**src/rtl/tdm_pkg.sv**
```systemverilog
// Shared definitions for the two-channel TDM link (multiplexer and demultiplexer).
// Optional feature macro: TDM_DEMUX2_ERRCNT_EN (builds the sync-error counter).
package tdm_pkg;

    // Sample width used by both ends of the link unless overridden.
    localparam int unsigned WIDTH_DEFAULT = 1;

    // Sync-error counter geometry.
    localparam int unsigned ERRCNT_W = 8;
    localparam logic [ERRCNT_W-1:0] ERRCNT_MAX = 8'd255;

    // Slot-alignment states of the receiver.
    typedef enum logic [1:0] {
        HUNT  = 2'd0,
        EXP_A = 2'd1,
        EXP_B = 2'd2
    } state_e;

endpackage

```
**src/rtl/tdm_demux2_if.sv**
```systemverilog
// Shared-link input and per-channel output bundle of tdm_demux2.
// master: link driver / consumer side; slave: the demultiplexer.
interface tdm_demux2_if #(
    parameter int unsigned WIDTH = tdm_pkg::WIDTH_DEFAULT
);
    logic [WIDTH-1:0]             D;
    logic                         Valid;
    logic                         Sync;
    logic [WIDTH-1:0]             A;
    logic [WIDTH-1:0]             B;
    logic                         AValid;
    logic                         BValid;
    logic                         Locked;
    logic [tdm_pkg::ERRCNT_W-1:0] ErrCnt;

    modport master (
        output D, Valid, Sync,
        input  A, B, AValid, BValid, Locked, ErrCnt
    );

    modport slave (
        input  D, Valid, Sync,
        output A, B, AValid, BValid, Locked, ErrCnt
    );
endinterface

```
**src/rtl/tdm_slot_fsm.sv**
```systemverilog
// Slot-alignment tracker: decodes Valid/Sync against the current slot
// expectation, produces channel load enables and the sync-error count.
// ErrCnt register exists only when TDM_DEMUX2_ERRCNT_EN is defined.
module tdm_slot_fsm
    import tdm_pkg::*;
(
    input  logic                Clock,
    input  logic                Resetn,
    input  logic                valid,
    input  logic                sync,
    output logic                ld_a_c,
    output logic                ld_b_c,
    output logic                err_inc_c,
    output logic                locked,
    output logic [ERRCNT_W-1:0] err_cnt
);

    state_e state;

    // A sync-flagged sample always belongs to channel A, whatever the state.
    assign ld_a_c = valid & sync;

    // A non-sync sample is channel B only when B is the expected slot.
    assign ld_b_c = valid & ~sync & (state == EXP_B);

    // Missing B slot (sync while expecting B) or sync lost (no sync while expecting A).
    assign err_inc_c = valid & (((state == EXP_B) & sync) | ((state == EXP_A) & ~sync));

    // Slot state and Locked flag advance only on valid samples.
    always_ff @(posedge Clock or negedge Resetn) begin
        if (!Resetn) begin
            state  <= HUNT;
            locked <= 1'b0;
        end else if (valid) begin
            case (state)
                HUNT: begin
                    if (sync) begin
                        state  <= EXP_B;
                        locked <= 1'b1;
                    end
                end
                EXP_B: begin
                    if (!sync) begin
                        state <= EXP_A;
                    end
                end
                EXP_A: begin
                    if (sync) begin
                        state <= EXP_B;
                    end else begin
                        state  <= HUNT;
                        locked <= 1'b0;
                    end
                end
                default: begin
                    state  <= HUNT;
                    locked <= 1'b0;
                end
            endcase
        end
    end

`ifdef TDM_DEMUX2_ERRCNT_EN
    // Saturating sync-error counter; cleared only by reset.
    always_ff @(posedge Clock or negedge Resetn) begin
        if (!Resetn) begin
            err_cnt <= '0;
        end else if (err_inc_c && (err_cnt != ERRCNT_MAX)) begin
            err_cnt <= err_cnt + ERRCNT_W'(1);
        end
    end
`else
    assign err_cnt = '0;
`endif

endmodule

```
**src/rtl/tdm_demux2.sv**
```systemverilog
// Two-channel TDM demultiplexer: routes interleaved A/B samples from the
// shared link into per-channel hold registers with one-cycle strobes.
// Optional feature macro: TDM_DEMUX2_ERRCNT_EN (sync-error counter).
module tdm_demux2
    import tdm_pkg::*;
#(
    parameter int unsigned WIDTH = WIDTH_DEFAULT
) (
    input  logic         Clock,
    input  logic         Resetn,
    tdm_demux2_if.slave  bus
);

    logic                ld_a;
    logic                ld_b;
    logic                err_inc_unused;
    logic                locked;
    logic [ERRCNT_W-1:0] err_cnt;
    logic [WIDTH-1:0]    a_q;
    logic [WIDTH-1:0]    b_q;
    logic                a_valid_q;
    logic                b_valid_q;

    tdm_slot_fsm u_slot_fsm (
        .Clock     (Clock),
        .Resetn    (Resetn),
        .valid     (bus.Valid),
        .sync      (bus.Sync),
        .ld_a_c    (ld_a),
        .ld_b_c    (ld_b),
        .err_inc_c (err_inc_unused),
        .locked    (locked),
        .err_cnt   (err_cnt)
    );

    // Channel hold registers load on their enable and otherwise keep the last sample.
    always_ff @(posedge Clock or negedge Resetn) begin
        if (!Resetn) begin
            a_q <= '0;
            b_q <= '0;
        end else begin
            if (ld_a) begin
                a_q <= bus.D;
            end
            if (ld_b) begin
                b_q <= bus.D;
            end
        end
    end

    // One-cycle update strobes; the enables are mutually exclusive by construction.
    always_ff @(posedge Clock or negedge Resetn) begin
        if (!Resetn) begin
            a_valid_q <= 1'b0;
            b_valid_q <= 1'b0;
        end else begin
            a_valid_q <= ld_a;
            b_valid_q <= ld_b;
        end
    end

    assign bus.A      = a_q;
    assign bus.B      = b_q;
    assign bus.AValid = a_valid_q;
    assign bus.BValid = b_valid_q;
    assign bus.Locked = locked;
    assign bus.ErrCnt = err_cnt;

endmodule

```
**src/flat_wrapper.sv**
```systemverilog
// flat-port wrapper written by rule: the top's interface ports become plain ports
module tdm_demux2_flat import tdm_pkg::*;
#(
    parameter int unsigned WIDTH = WIDTH_DEFAULT
)
  (Clock, Resetn, bus_D, bus_Valid, bus_Sync, bus_A, bus_B, bus_AValid, bus_BValid, bus_Locked, bus_ErrCnt);
  tdm_demux2_if #(.WIDTH(WIDTH)) bus_i ();
  input  logic Clock;
  input  logic Resetn;
  input wire logic [$bits(bus_i.D)-1:0] bus_D;
  input wire logic [$bits(bus_i.Valid)-1:0] bus_Valid;
  input wire logic [$bits(bus_i.Sync)-1:0] bus_Sync;
  output wire logic [$bits(bus_i.A)-1:0] bus_A;
  output wire logic [$bits(bus_i.B)-1:0] bus_B;
  output wire logic [$bits(bus_i.AValid)-1:0] bus_AValid;
  output wire logic [$bits(bus_i.BValid)-1:0] bus_BValid;
  output wire logic [$bits(bus_i.Locked)-1:0] bus_Locked;
  output wire logic [$bits(bus_i.ErrCnt)-1:0] bus_ErrCnt;
  assign bus_i.D = bus_D;
  assign bus_i.Valid = bus_Valid;
  assign bus_i.Sync = bus_Sync;
  assign bus_A = bus_i.A;
  assign bus_B = bus_i.B;
  assign bus_AValid = bus_i.AValid;
  assign bus_BValid = bus_i.BValid;
  assign bus_Locked = bus_i.Locked;
  assign bus_ErrCnt = bus_i.ErrCnt;
  tdm_demux2 #(.WIDTH(WIDTH)) u_core (.Clock(Clock), .Resetn(Resetn), .bus(bus_i));
endmodule
```
**config.mk**
```make
export PLATFORM = ihp-sg13g2
export DESIGN_NAME = tdm_demux2_flat
export DESIGN_NICKNAME = d
export VERILOG_FILES = /design/src/rtl/tdm_pkg.sv /design/src/rtl/tdm_demux2_if.sv /design/src/rtl/tdm_slot_fsm.sv /design/src/rtl/tdm_demux2.sv /design/src/flat_wrapper.sv
export SDC_FILE = /design/constraint.sdc
export NUM_CORES = 1
export LEC_CHECK = 0
export BUFFER_PORTS_ARGS = -buffer_cell sg13g2_buf_2
export CORE_AREA = 24 24 87 90
export CTS_BUF_LIST = sg13g2_buf_2 sg13g2_buf_4 sg13g2_buf_8
export CTS_CLUSTER_SIZE = 4
export DETAILED_ROUTE_END_ITERATION = 8
export DIE_AREA = 0 0 111 114
export GPL_TIMING_DRIVEN = 0
export SETUP_SLACK_MARGIN = 0.5
export SLEW_MARGIN = 20
export SYNTH_ARGS = -nofsm -noshare
export SYNTH_HDL_FRONTEND = slang
export SYNTH_HIERARCHICAL = 1
export SYNTH_SLANG_ARGS = --single-unit
```
**constraint.sdc**
```tcl
create_clock -name Clock -period 0.98 [get_ports Clock]
set_clock_uncertainty 0.05 [all_clocks]
set_input_delay 0.147 -clock Clock [delete_from_list [all_inputs] [get_ports Clock]]
set_output_delay 0.147 -clock Clock [all_outputs]
set_load 0.02 [all_outputs]
```
==> reports/qor.csv, run 1 <==
metric,value,unit
outcome,completed,
cell count along the critical path,3,
Worst Setup End Kind,flop,
Top-Level Pins,18,
IO buf count,9,
final wirelength,1.49,mm
Hold WC Path Type,in2reg,
Clock Sinks,7,
endpoints failing setup,0,
Starting Density,15.0,%
crit-path max FO,3,
drt initial violations,29,
sw power,0.165,mW
drt via density,4.38,
initial antenna violation count,0,
Final min period,0.794,ns
H-Tree Depth,1,
Worst-path clk slew,0.05,ns
CP Buf/Inv Count,0,
register area,354,sq um
DR top layer,Metal4,
Worst EP required,0.97,ns
syn_area_per_cell,17.8,sq um
startpoint types,flop,
Core ar.,0.00380,sq mm
pre-CTS setup slack,0.187,ns
worst r2r dst,u_core/bus.B,
min-delay src,bus_Valid,
Metal4 wire length,24,um
DRC Markers,0,
hold_buf cts,0,
crit path capture,u_core/bus.B,
Max Freq,1260,MHz
Crit path max-delay family,simple AND/OR/NAND/NOR gates,
diodes inserted,0,
area grow syn2layout,62.1,%
switch share,21.4,%
"commonest non-fill, non-tap cells in the layout","buf_1, buf_2, tielo",
"commonest non-fill, non-tap cell in the layout",buf_1,
CTS tree,done,
count of pins over their slew limit,0,
NumNets Final,69,
Post-DRT Antenna Nets,0,
Slew @ Worst Pin,0.141,ns
Die Span X,111,um
"Clk Latency, worst-skew pair",0.16,ns
Tapcells,0,
sequential power share,59.3,%
CTS Buffer Depth,2,
Power Internal,0.605,mW
Syn Inst Count,32,
placer congestion estimate,0.480,
Placed Cells,48,
"Slowest-stage cell, CP",mux2_1,
Fin Setup TNS,0,ns
max incr delay on CP,0.20,ns
Mapped Area,570,sq um
total gr overflow,0,
crit path from,u_core/u_slot_fsm/state[0],
Layout Cells excl Fill,63,
Filler cells,275,
Max-slew headroom,94.4,%
DPL Wire Length,1.10,mm
share of layout cells above drive strength 1,39.7,%
number of iterations in the first detailed-routing pass,2,
wire per inst,23.7,um
largest net degree at the start of global routing,8,
leak pwr,184,nW
CTS Buf Count,3,
gr usage total,1.71,%
Final Hold Viols,0,
RSZ-0062 raised after global routing,true,
critical path arrival,0.79,ns
die area,0.0127,sq mm
VDD IR max,2.00,mV
max-fanout violation count,0,
Metal2 wire length,916,um
PwrDens,834,mW/mm^2
area of the multi-input gates,143,sq um
R2R depth,3,
CP Class,reg2reg,
worst r2r src,u_core/u_slot_fsm/state[0],
clk root buf,buf_2,
chip height,114,um
clock power share,17.4,%
Design Power,0.771,mW
Combinational Power Share,23.3,%
Synth Warn #,5,
Tcrit/Tclk final,81.0,%
WL Metal3,552,um
first-pass GRT wire length,2.04,mm
critical-path cell list,nand2b_2 > nor3_2 > mux2_1,
max cap viols,0,
vias in the first global route,271,
internal reg-to-reg setup slack,0.19,ns
Final WS setup,0.186,ns
routed vias,276,
Std-Cell Rows,16,
==> flip-flops by register name, summed over array words and instances (netlist names) <==
signal / flops
u_core/bus.B: 1
u_core/bus.AValid: 1
u_core/u_slot_fsm/state: 2
u_core/u_slot_fsm/locked: 1
u_core/bus.A: 1
u_core/bus.BValid: 1
==> per-layer routing <==
layer   track usage (%)  vias up
Metal1                -      153
Metal3             2.36        8
Metal5                0        -
Metal4                0        0
Metal2             4.82      115
==> metrics by stage <==
step                      utilization [%]  instance area, sq um  hold slack (ns)
after floorplan                         -                   644            0.165
after global placement               19.1                   726            0.240
after detailed placement             19.1                   726            0.240
after CTS                            22.8                   865            0.133
after global routing                 24.3                   924            0.132
final                                24.3                   924            0.135
==> worst min path at each step <==
stage	endpoint	slack, ns	depth (start not counted)
4_1_cts	u_core/bus.AValid	0.13	3
5_1_grt	u_core/bus.AValid	0.13	3
6_report	u_core/bus.AValid	0.14	3
3_5_place_dp	u_core/u_slot_fsm/locked	0.24	2
3_3_place_gp	u_core/u_slot_fsm/locked	0.24	2
2_1_floorplan	u_core/bus.BValid	0.16	1
==> area by class of cell <==
| type | count | area share, % |
|---|---|---|
| Buffer | 8 | 6.29 |
| Tie cell | 8 | 6.29 |
| Inverter | 4 | 4.32 |
| Multi-Input combinational cell | 12 | 15.5 |
| Clock buffer | 3 | 2.95 |
| Timing Repair Buffer | 20 | 25.7 |
| Sequential cell | 7 | 38.3 |
| Clock inverter | 1 | 0.589 |
==> power by group through the flow <==
stage | clock (mW) | sequential, mW | combinational (mW)
2_1_floorplan | 0 | 0.466 | 0.0483
3_3_place_gp | 0 | 0.451 | 0.108
3_5_place_dp | 0 | 0.452 | 0.110
4_1_cts | 0.139 | 0.451 | 0.148
5_1_grt | 0.157 | 0.459 | 0.193
6_report | 0.134 | 0.457 | 0.180
==> worst min-delay path: cells and delay by family <==
kind	cells	cell delay, ns
buffers and inverters	2	0.12
AND/OR/NAND/NOR	1	0.03
==> what timing repair did <==
| item | CTS | global route |
|---|---|---|
| resized for setup | 7 | 5 |
| setup buffers | 6 | 5 |
| endpoints found under the setup margin | 11 | 11 |
| pin swaps | 1 | 2 |
| gates cloned | 0 | 0 |
No activity file was read; power rests on OpenSTA's default activity.
==> inputs of run 2 (changes only) <==
ABC_AREA = 1   (was not set)
clock period = 0.8 ns   (was 0.98 ns; I/O delays follow)
==> run 2 against run 1 <==
  * Largest cell class unchanged
  * Synthesized cell count rose by 34%
  * Highest routed layer unchanged
  * Count of clock-buffer cells in the layout unchanged
  * Utilization increased by 1.4 points
  * Critical endpoint unchanged
==> reports/qor.csv, run 2 <==
metric,value,unit,change
switch share,22.6,%,+1.1 points
first-pass GRT wire length,2.16,mm,+5.7%
Combinational Power Share,23.6,%,+0.3 points
Filler cells,276,,+0.36%
routed vias,279,,+1.1%
CTS Buf Count,3,,unchanged
H-Tree Depth,1,,unchanged
syn_area_per_cell,15.4,sq um,-13%
placer congestion estimate,0.490,,+2.2%
critical path arrival,0.73,ns,-0.06 ns
Reg with most FFs,u_core/u_slot_fsm/state,,
Fin Setup TNS,0,ns,unchanged
IO buf count,9,,unchanged
Max Freq,1360,MHz,+7.8%
clk root buf,buf_2,,
DRC Markers,0,,unchanged
Hold WC Path Type,in2reg,,
Worst-path clk slew,0.05,ns,about the same
final wirelength,1.39,mm,-7.0%
startpoint types,flop,,
Die Span X,111,um,unchanged
Final min period,0.736,ns,-0.0576 ns
"commonest non-fill, non-tap cells in the layout","buf_1, tielo, dfrbpq_2",,
Mapped Area,662,sq um,+16%
Post-DRT Antenna Nets,0,,unchanged
Tapcells,0,,unchanged
diodes inserted,0,,unchanged
Syn Inst Count,43,,+34%
"Slowest-stage cell, CP",dfrbpq_2,,
Crit path max-delay family,flip-flops,,
NumNets Final,74,,+7.2%
Final Hold Viols,0,,unchanged
Post-Layout Inst Area,976,sq um,+5.7%
CP Class,reg2reg,,
"Clk Latency, worst-skew pair",0.15,ns,about the same
CTS Buffer Depth,2,,unchanged
sw power,0.216,mW,+31%
Synth Warn #,5,,unchanged
drt initial violations,26,,-10%
Final WS setup,0.0638,ns,-0.122 ns
number of iterations in the first detailed-routing pass,2,,unchanged
pre-CTS setup slack,0.0401,ns,-0.147 ns
initial antenna violation count,0,,unchanged
max FFs per register,2,,unchanged
Starting Density,17.4,%,+2.4 points
CTS tree,done,,
chip height,114,um,unchanged
Max-slew headroom,94.5,%,+0.11 points
endpoints failing setup,0,,unchanged
CP most frequent cell,nand2_2,,
Layout Cells excl Fill,68,,+7.9%
share of layout cells above drive strength 1,48.5,%,+8.8 points
Top-Level Pins,18,,unchanged
Worst EP required,0.79,ns,-0.18 ns
Slew @ Worst Pin,0.138,ns,-0.00271 ns
crit-path max FO,3,,unchanged
max incr delay on CP,0.21,ns,about the same
leak pwr,182,nW,-1.4%
Core ar.,0.00380,sq mm,unchanged
"commonest non-fill, non-tap cell in the layout",buf_1,,
Tcrit/Tclk final,92.0,%,+11 points
Clock Sinks,7,,unchanged
PwrDens,981,mW/mm^2,+18%
Placed Cells,59,,+23%
outcome,completed,,
sequential power share,59.2,%,about the same
gr usage total,1.73,%,+0.025 points
critical-path cell list,inv_4 > nand4_1 > inv_1 > inv_2 > nand2_2 > nand2_2,,
Power Internal,0.741,mW,+22%
total gr overflow,0,,unchanged
Worst Setup End Kind,flop,,
Std-Cell Rows,16,,unchanged
count of pins over their slew limit,0,,unchanged
Final Util,25.7,%,+1.4 points
max-fanout violation count,0,,unchanged
largest net degree at the start of global routing,8,,unchanged
CP Buf/Inv Count,3,,+3
vias in the first global route,339,,+25%
placed cell area,806,sq um,+11%
die area,0.0127,sq mm,unchanged
drt via density,4.10,,-6.3%
wire per inst,20.4,um,-14%
clock power share,17.3,%,about the same
VDD IR max,3.61,mV,+81%
area grow syn2layout,47.4,%,
RSZ-0062 raised after global routing,true,,
max cap viols,0,,unchanged
DPL Wire Length,1.11,mm,+0.84%
==> run 2: per-stage QoR <==
stage	total power [mW]	hold WS, ns
after floorplan	0.663	0.144
after global placement	0.717	0.226
after detailed placement	0.719	0.229
after CTS	0.960	0.0757
after global routing	1.01	0.0712
final	0.958	0.0800
==> run 2: worst paths after layout <==
kind / from / endpoint / slack [ns] / cells after the start
max: u_core/u_slot_fsm/state[0] / u_core/bus.B / 0.06 / 6
min: bus_Valid / u_core/u_slot_fsm/state[1] / 0.08 / 2
max reg2reg: u_core/u_slot_fsm/state[0] / u_core/bus.B / 0.06 / 6
min reg2reg: u_core/u_slot_fsm/locked / u_core/u_slot_fsm/locked / 0.27 / 2
max in group asynchronous: Resetn / u_core/bus.BValid / 0.52 / 1
min in group asynchronous: Resetn / u_core/u_slot_fsm/locked / 0.16 / 1
==> run 2: worst reg2reg max path, stage delays in order, from the launching register on <==
cell and delay, ns:
dfrbpq_2 0.21, inv_4 0.03, nand4_1 0.13, inv_1 0.11
inv_2 0.04, nand2_2 0.03, nand2_2 0.04
==> run 2: layer usage <==
metal	global-route usage [%]	vias to the layer above	wire length, um	share of wire [%]
Metal5	0	-	0	0
Metal3	2.98	2	637	46
Metal4	0	0	8	0.58
Metal1	-	169	-	-
Metal2	4.09	108	742	53
==> run 2: cell type report <==
| cell class | instances | area, sq um | area share [%] |
|---|---|---|---|
| flip-flops and latches | 7 | 356 | 36.4 |
| repair buffers | 14 | 210 | 21.6 |
| multi-input cells | 19 | 183 | 18.8 |
| inverters | 8 | 78.0 | 7.99 |
| plain buffers | 8 | 58.1 | 5.95 |
| tie cells | 8 | 58.1 | 5.95 |
| clock buffers | 3 | 27.2 | 2.79 |
| clock inverters | 1 | 5.44 | 0.558 |
==> run 2: power groups by stage <==
stage | Sequential, mW | Clock [mW] | Combinational, mW
2_1_floorplan | 0.591 | 0 | 0.0724
3_3_place_gp | 0.570 | 0 | 0.146
3_5_place_dp | 0.572 | 0 | 0.147
4_1_cts | 0.567 | 0.172 | 0.221
5_1_grt | 0.570 | 0.192 | 0.248
6_report | 0.567 | 0.165 | 0.226
==> run 2: what timing repair did <==
item / 4_1_cts / 5_1_grt
setup buffers: 4 / 1
endpoints found under the hold margin: 0 / 0
hold buffers: 0 / 0
setup endpoints to repair: 12 / 12
pin swaps: 3 / 2
gates resized for setup: 7 / 3
==> inputs of run 3 (changes only) <==
PLACE_DENSITY = 0.42   (was not set)
==> run 3 against run 2 <==
  * Combinational power fell by 8%
  * Critical path depth fell by 1
  * Final cell count rose by 1.5%
  * Worst hold slack got worse by 0.016 ns
  * Clock power barely moved
==> reports/qor.csv, run 3 (synthesis results as in run 2) <==
metric,value,unit,change
IO buf count,9,,unchanged
Tcrit/Tclk final,88.8,%,-3.3 points
area grow syn2layout,48.2,%,
PwrDens,956,mW/mm^2,-2.6%
critical-path cell list,inv_4 > buf_1 > nand2_1 > a21o_1 > nand2_1,,
CTS Buf Count,3,,unchanged
Final Hold Viols,0,,unchanged
Max-slew headroom,94.2,%,-0.29 points
CTS tree,done,,
Reg with most FFs,u_core/u_slot_fsm/state,,
Top-Level Pins,18,,unchanged
count of pins over their slew limit,0,,unchanged
diodes inserted,0,,unchanged
Core ar.,0.00380,sq mm,unchanged
Post-DRT Antenna Nets,0,,unchanged
Hold WC Path Type,in2reg,,
RSZ-0062 raised after global routing,true,,
max FFs per register,2,,unchanged
"commonest non-fill, non-tap cell in the layout",buf_1,,
"Clk Latency, worst-skew pair",0.15,ns,about the same
"commonest non-fill, non-tap cells in the layout","buf_1, buf_2, tielo",,
startpoint types,flop,,
Post-Layout Inst Area,982,sq um,+0.56%
Die Span X,111,um,unchanged
switch share,22.6,%,+0.031 points
max cap viols,0,,unchanged
Worst EP required,0.79,ns,about the same
endpoints failing setup,0,,unchanged
Clock Sinks,7,,unchanged
outcome,completed,,
Combinational Power Share,22.2,%,-1.4 points
WL Metal3,628,um,-1.4%
clock power share,17.7,%,+0.4 points
first-pass GRT wire length,2.30,mm,+6.3%
H-Tree Depth,1,,unchanged
die area,0.0127,sq mm,unchanged
hold_buf cts,0,,unchanged
Max Freq,1410,MHz,+3.7%
initial antenna violation count,0,,unchanged
Metal2 wire length,787,um,+6.1%
VDD IR max,2.83,mV,-22%
Final Util,25.8,%,+0.14 points
DPL Wire Length,1.10,mm,-1.4%
final wirelength,1.42,mm,+1.9%
critical path arrival,0.71,ns,-0.02 ns
placer congestion estimate,0.487,,-0.71%
crit-path max FO,4,,+1
"Slowest-stage cell, CP",dfrbpq_2,,
Std-Cell Rows,16,,unchanged
total gr overflow,0,,unchanged
NumNets Final,75,,+1.4%
Starting Density,17.4,%,unchanged
clk root buf,buf_2,,
wire per inst,20.5,um,+0.47%
chip height,114,um,unchanged
number of iterations in the first detailed-routing pass,3,,+1
drt via density,4.14,,+1.0%
Final min period,0.710,ns,-0.0260 ns
max incr delay on CP,0.20,ns,about the same
WHS,0.0637,ns,-0.0163 ns
Metal4 wire length,0,um,-100%
Slew @ Worst Pin,0.145,ns,+0.00723 ns
leak pwr,182,nW,-0.17%
sw power,0.212,mW,-1.9%
Power Internal,0.726,mW,-2.1%
Worst-path clk slew,0.05,ns,about the same
drt initial violations,14,,-46%
routed vias,286,,+2.5%
Worst Setup End Kind,flop,,
Design Power,0.938,mW,-2.1%
share of layout cells above drive strength 1,50.7,%,+2.2 points
CTS Buffer Depth,2,,unchanged
sequential power share,60.1,%,+0.9 points
CP Class,reg2reg,,
Fin Setup TNS,0,ns,unchanged
gr usage total,1.79,%,+0.058 points
largest net degree at the start of global routing,8,,unchanged
placed cell area,806,sq um,unchanged
DRC Markers,0,,unchanged
vias in the first global route,335,,-1.2%
CP most frequent cell,nand2_1,,
max-fanout violation count,0,,unchanged
Tapcells,0,,unchanged
## run 3: cell types whose count changed in the layout (fill, tap and decap cells not counted), sizes merged
cell / before / now
buf: 25 / 26
## run 3: final timing paths
| check | startpoint | end | slack [ns] | cells after the start |
|---|---|---|---|---|
| setup / recovery | u_core/u_slot_fsm/state[0] | u_core/u_slot_fsm/locked | 0.09 | 5 |
| hold / removal | bus_Valid | u_core/u_slot_fsm/state[1] | 0.06 | 2 |
| setup reg to reg | u_core/u_slot_fsm/state[0] | u_core/u_slot_fsm/locked | 0.09 | 5 |
| hold reg to reg | u_core/bus.B | u_core/bus.B | 0.24 | 2 |
| max in group asynchronous | Resetn | u_core/bus.B | 0.52 | 1 |
| min in group asynchronous | Resetn | u_core/bus.AValid | 0.15 | 1 |
## run 3: repair_timing
item | CTS | global route
gates resized for setup | 8 | 4
setup endpoints to repair | 12 | 11
pin swaps | 3 | 1
setup buffers | 6 | 0
## run 3: through the flow
stage / cells / setup WS (ns)
after floorplan: 50 / 0.118
after CTS: 69 / 0.0757
after global placement: 59 / 0.0529
after global routing: 69 / 0.0412
final: 69 / 0.0899
after detailed placement: 59 / 0.0488
## run 3: cell type report
class	instances	area [sq um]
fillers	278	2820
flip-flops and latches	7	354
plain buffers	8	58.1
repair buffers	15	216
multi-input cells	19	183
clock inverters	1	5.44
inverters	8	79.8
tie cells	8	58.1
clock buffers	3	27.2
## run 3: routing by layer
metal / global-route usage (%) / part of all wire [%] / up-vias
Metal2: 4.32 / 56 / 113
Metal5: 0 / 0 / -
Metal3: 3.01 / 44 / 0
Metal4: 0 / 0 / 0
Metal1: - / - / 173
## run 3: power by group through the flow
| stage | Clock, mW | Combinational [mW] | Sequential, mW |
|---|---|---|---|
| after floorplan | 0 | 0.0724 | 0.591 |
| after global placement | 0 | 0.149 | 0.572 |
| after detailed placement | 0 | 0.149 | 0.572 |
| after CTS | 0.168 | 0.203 | 0.563 |
| after global routing | 0.194 | 0.229 | 0.569 |
| final | 0.166 | 0.208 | 0.564 |
## run 3: critical path, delay by kind of cell, from the launching register on
family	cells	cell delay [ns]
AOI/OAI and AO/OA	1	0.11
buffers and inverters	2	0.14
DFF	1	0.20
and+or+nand+nor	2	0.10
